`config.mk`:
```
export PLATFORM = ihp-sg13g2
export DESIGN_NAME = serial_add_ctrl
export DESIGN_NICKNAME = d
export VERILOG_FILES = /design/src/rtl/serial_add_ctrl.sv
export SDC_FILE = /design/constraint.sdc
export NUM_CORES = 1
export LEC_CHECK = 0
export BUFFER_PORTS_ARGS = -buffer_cell sg13g2_buf_2
export CAP_MARGIN = 30
export CORE_ASPECT_RATIO = 1.1
export CORE_MARGIN = 20
export CORE_UTILIZATION = 44
export CTS_CLUSTER_SIZE = 7
export DETAILED_ROUTE_END_ITERATION = 10
export PLACE_DENSITY_LB_ADDON = 0.25
export SLEW_MARGIN = 20
export SYNTH_ARGS = -nofsm -noshare
export SYNTH_HDL_FRONTEND = slang
export SYNTH_SLANG_ARGS = --single-unit
export TNS_END_PERCENT = 1
```
`constraint.sdc`:
```
create_clock -name clk -period 2.1 [get_ports clk]
set_input_delay 0.105 -clock clk [delete_from_list [all_inputs] [get_ports clk]]
set_output_delay 0.105 -clock clk [all_outputs]
set_load 0.1 [all_outputs]
```
`src/rtl/serial_add_ctrl.sv`:
```
// rtl/serial_add_ctrl.sv - bit-serial adder controller driving an external 1-bit full adder
//
// Purpose:
//   Captures two WIDTH-bit operands plus a carry-in, feeds them LSB-first to an
//   external combinational full adder one bit per clock, keeps the running carry
//   in a flip-flop and assembles the returned sum bits. The finished sum and
//   carry-out are presented with a one-cycle done pulse.
//
// Ports:
//   clk          system clock, rising edge
//   rst          synchronous active-high reset
//   start        operation request, sampled only in IDLE
//   a_in, b_in   operands, captured when start is accepted
//   ci_in        initial carry-in, captured when start is accepted
//   fa_a, fa_b   operand bits to the full adder (0 outside SHIFT)
//   fa_ci        carry bit to the full adder (0 outside SHIFT)
//   fa_s, fa_co  sum and carry returned by the full adder, same cycle
//   busy         high while bits are being shifted
//   done         one-cycle pulse; sum/co_out valid from this cycle onward
//   sum, co_out  result word and final carry-out, held until the next result

module serial_add_ctrl #(
    parameter int WIDTH = 8
) (
    input  logic             clk,
    input  logic             rst,
    input  logic             start,
    input  logic [WIDTH-1:0] a_in,
    input  logic [WIDTH-1:0] b_in,
    input  logic             ci_in,
    output logic             fa_a,
    output logic             fa_b,
    output logic             fa_ci,
    input  logic             fa_s,
    input  logic             fa_co,
    output logic             busy,
    output logic             done,
    output logic [WIDTH-1:0] sum,
    output logic             co_out
);

    localparam int CW = (WIDTH > 1) ? $clog2(WIDTH) : 1;
    localparam logic [CW-1:0] LAST = CW'(WIDTH - 1);

    typedef enum logic [1:0] {
        IDLE  = 2'd0,
        SHIFT = 2'd1,
        DONE  = 2'd2
    } state_t;

    state_t           state;
    logic [WIDTH-1:0] a_sr;
    logic [WIDTH-1:0] b_sr;
    logic [WIDTH-1:0] sum_sr;
    logic             carry;
    logic [CW-1:0]    cnt;

    always_ff @(posedge clk) begin
        if (rst) begin
            state  <= IDLE;
            a_sr   <= '0;
            b_sr   <= '0;
            sum_sr <= '0;
            carry  <= 1'b0;
            cnt    <= '0;
            sum    <= '0;
            co_out <= 1'b0;
        end else begin
            case (state)
                IDLE: begin
                    if (start) begin
                        a_sr  <= a_in;
                        b_sr  <= b_in;
                        carry <= ci_in;
                        cnt   <= '0;
                        state <= SHIFT;
                    end
                end
                SHIFT: begin
                    a_sr  <= a_sr >> 1;
                    b_sr  <= b_sr >> 1;
                    carry <= fa_co;
                    cnt   <= cnt + 1'b1;
                    if (cnt == LAST) begin
                        // Final bit goes straight into the output word so the
                        // result is visible in the DONE cycle.
                        sum    <= {fa_s, sum_sr[WIDTH-1:1]};
                        co_out <= fa_co;
                        state  <= DONE;
                    end else begin
                        sum_sr <= {fa_s, sum_sr[WIDTH-1:1]};
                    end
                end
                DONE: begin
                    state <= IDLE;
                end
                default: begin
                    state <= IDLE;
                end
            endcase
        end
    end

    // Full-adder drive is gated by state so the cell sees zeros when idle.
    always_comb begin
        busy  = (state == SHIFT);
        done  = (state == DONE);
        fa_a  = busy & a_sr[0];
        fa_b  = busy & b_sr[0];
        fa_ci = busy & carry;
    end

endmodule

```
## Word-level counts from Yosys, hierarchy flattened

Index checks and enable logic that the tools add are counted.

- Input port bits: 22
- Word-level logic and storage cells: 35
- Register bits after elaboration: 39

- Equality and inequality tests: 5
- Multiplexer cells: 11
- Reductions and logical operators: 6
- Add/sub/neg operators: 1
- Bitwise operators: 4

Operator list:

| cell | count |
|---|---|
| case mux 8 bit (2 select lines) | 2 |
| two-way mux 8 bit | 2 |
| AND reduction 2 bit | 4 |
| case mux 3 bit (2 select lines) | 1 |
| two-way mux 2 bit | 2 |
| case mux 2 bit (2 select lines) | 1 |
| adder 3 x 1 -> 3 bit (second input constant) | 1 |
| AND 1 bit | 3 |
| equality test 3 bit (second input constant) | 1 |
| two-way mux 3 bit | 1 |
| equality test 2 x 1 -> 1 bit (second input constant) | 1 |
| equality test 2 bit (second input constant) | 1 |
| zero test 2 bit | 1 |
| != test 2 x 1 -> 1 bit (second input constant) | 1 |
| != test 2 bit (second input constant) | 1 |
| case mux 1 bit (2 select lines) | 1 |
| nonzero test 2 bit | 1 |
| two-way mux 1 bit | 1 |
| NOT 1 bit | 1 |

## Depth between registers and ports, before layout

- Depth after elaboration: 3
- Depth in mapped cells: 5
- Mapped depth without buffers: 4

## Worst setup path after synthesis

OpenSTA, ideal clock, no wires.

- Kind: register -> output
- Start: reg state[1]
- End: out fa_a
- Buffers on the path: 2
- Slack: 854 ps
- Stages on the path, launching flop included: 5
- Required time: 1995 ps
- Data arrival time: 1141 ps
- Cells stage by stage: dfrbpq_1 nand2b_2 buf_8 buf_2 nor2_1

- Cells in the longest elaborated chain, start to end: 2

RTL lines:

| item | line | RTL |
|---|---|---|
| from (decl) | 51 | `state_t state;` |
| from (signal assigned) | 60 | `state <= IDLE;` |
| from (signal assigned) | 76 | `state <= SHIFT;` |
| from (signal assigned) | 89 | `state <= DONE;` |
| equality test 2 x 1 -> 1 bit | 106 | `busy = (state == SHIFT);` |
| AND 1 bit | 108 | `fa_a = busy & a_sr[0];` |
| to (decl) | 31 | `output logic fa_a,` |

Every way passes these cells.

## Final worst setup path

- Start: reg state[1]
- End: out fa_b

- Cells in the longest elaborated chain, start to end: 2

RTL lines:

| item | line | RTL |
|---|---|---|
| equality test 2 x 1 -> 1 bit | 106 |  |
| AND 1 bit | 109 | `fa_b = busy & b_sr[0];` |
| to (decl) | 32 | `output logic fa_b,` |

Every way passes these cells.

==> metrics.cfg <==
[sta]
final_hold_viol_count=0
timing.hold.ws_ns=0.0574
finalCritPeriodShare_pct=63.3
period_needed_ns=1.33
fmax_mhz=752
rsz0062_at_grt=no
setup_viol=0
relSlewSlack_pct=89.9
fin_setup_tns_ns=0
finClkSkew_ns=0.00309
fanout_violations=0
slew_viol_final=0
tightest_slew_ns=0.253

[drt]
vias_per_cell=5.28
wl_metal3_um=2500
wirelength_um=6150
antenna_left=0
vias=1531
wl_per_cell_um=21.2
wl_metal2_um=3630
first_pass_iters=4
dr_wl_metal4_um=26
route.detailed.drc=0
first_iter_violations=77

[clocking]
clock_latency_ns=0.23
cts_hold_buf=0
cts_buffers=9
postCtsSetupBuffers=0
clock_path_buffers=2
cts.clk_slew.worst_paths_ns=0.04
ctsHtreeMaxLevel=3
cts_resized=0
cts_tree=built
numClockSinks=38
ctsRootBufferMaster=buf_4

[logic_synthesis]
synth_top_area_share_pct=51.4
netlist_instances=201
yosysTopAreaCell=dfrbpq_1
synth_cell_types=25
yosysSeqAreaShare_pct=51.4
syn_avg_cell_area_sq_um=18.0
yosysWarnings=1
yosys_register_bits=38
synthTopCellsByArea=dfrbpq_1, mux2_1, a221oi_1, and3_1, nand3b_1
synth_area_sq_um=3630

[floorplanning]
nWellTaps=0
die_h_um=135
fp.dieArea_sq_um=17100
rows=24
core_sq_um=7790
num_io_pins=36
start_util_pct=46.5
die_width_um=127

[global_routing]
grt_pass1_wl_um=10100
antenna_found_initial=0
overflow=0
grt_pass1_vias=1669
grt_max_degree=9
track_usage_pct=5.37

[final_layout]
antenna-diode-count=0
final_util_pct=55.7
layout_common_cells=dfrbpq_1, tiehi, buf_2
stdcell_area_sq_um=4340
stdcell_count=290
fin_nets=312
area_growth_pct=19.7
drive_gt1_share_pct=16.9

[pwr]
comb_power_share_pct=8.9
p_clk_share_pct=21.8
leakagePower_uw=0.231
intPower_uw=1230
p_per_area_nw_per_um2=342
pwr-share-seq_pct=69.3
vdd_ir_drop_max_mv=2.15
swShare_pct=17.1
power_switching_uw=253

[placed_design]
dp_cells=279
gp_congestion=0.480
placed_cell_area_sq_um=4200
dp_hpwl_um=4810
port_buffers=35

[setup_path]
max_stage_delay_ns=0.24
worstPathRequired_ns=2.00
crit_chain=nand2b_2 -> buf_1 -> buf_1 -> nor2_1 -> buf_2
r2r_cells=5
critPathMostFrequentCell=buf_1
cp.depth=5
crit-reg2reg-launch=state[0]
slowest_stage=dfrbpq_1
ff2ff_setup_slack_ns=0.91
crit_buf_inv=3
cp_max_fo=8
crit_family=buffers and inverters
arrival_ns=1.22
reg2reg_to=carry
cp-start-kind=flop
crit_type=reg2out
cp-end-kind=primary output

[min_path]
hold_depth=3
hold_path_class=in2reg
min_to=b_sr[5]
min-delay-start=b_in[5]

[status]
status=finished, final reports clean

[flow_run]
drv_cap=0

[state kept, by name (all words and copies together) (netlist names)]
| signal | flops |
|---|---|
| a_sr | 8 |
| b_sr | 8 |
| carry | 1 |
| cnt | 3 |
| co_out | 1 |
| state | 2 |
| sum | 8 |
| sum_sr | 7 |
[per-stage QoR]
stage | total power (uW) | worst slack [ns]
finish | 1480 | 0.770
global route | 1540 | 0.671
CTS | 1490 | 0.753
detailed placement | 1170 | 0.938
global placement | 1170 | 0.993
floorplan | 1140 | 0.854
[cell usage after synthesis (all sizes together)]
library cell	instances
a21oi	6
mux2	17
a221oi	15
and3	15
tiehi	1
nor2	8
or2	1
nand2b	3
a21o	1
nor3	1
nor2b	21
nand3	3
a22oi	1
o21ai	4
nand3b	15
nand2	19
buf	15
dfrbpq	38
inv	17
[logic make-up (layout without fill, tap and decap cells)]
| family | count (synthesis) | after routing | synth area share, % |
|---|---|---|---|
| other | 1 | 38 | 0.200 |
| muxes | 17 | 17 | 8.51 |
| buffers and inverters | 32 | 84 | 7.26 |
| DFF | 38 | 38 | 51.4 |
| AOI/OAI and AO/OA | 27 | 27 | 9.16 |
| and+or+nand+nor | 86 | 86 | 23.5 |
[metal layers]
layer	GRT usage, %	up-vias	share of wire (%)
Metal1	-	858	-
Metal2	15.1	665	59
Metal3	7.40	8	41
Metal4	0	0	0.42
Metal5	0	-	0
[power by group through the flow]
stage / Clock [uW] / Sequential [uW] / Combinational (uW)
3_5_place_dp: 0 / 1040 / 131
5_1_grt: 358 / 1030 / 148
6_report: 324 / 1030 / 132
3_3_place_gp: 0 / 1040 / 130
2_1_floorplan: 0 / 1030 / 103
4_1_cts: 333 / 1030 / 132
[final cells by class]
class                      instances  area (sq um)
tie                               38           276
fill                             454          3460
timing repair buffer              56           470
sequential                        38          1860
clock inverter                     2          10.9
clock buffer                       9           131
inverter                          17          96.2
multi-input combinational        130          1490
[how the worst max path moves through the flow]
stage	endpoint	start	slack (ns)
floorplan	fa_a	state[1]	0.85
CTS	fa_b	state[1]	0.75
global placement	carry	state[0]	0.99
global route	fa_b	state[1]	0.67
finish	fa_b	state[1]	0.77
detailed placement	carry	state[0]	0.94
[worst reg2reg max path: cells and delay by family, from the launching register on]
family,cells,stage delay [ns]
flops,1,0.25
simple gates,2,0.29
compound gates,1,0.18
buf+inv,2,0.32
Note: power is estimated with default switching activity, not from simulation.
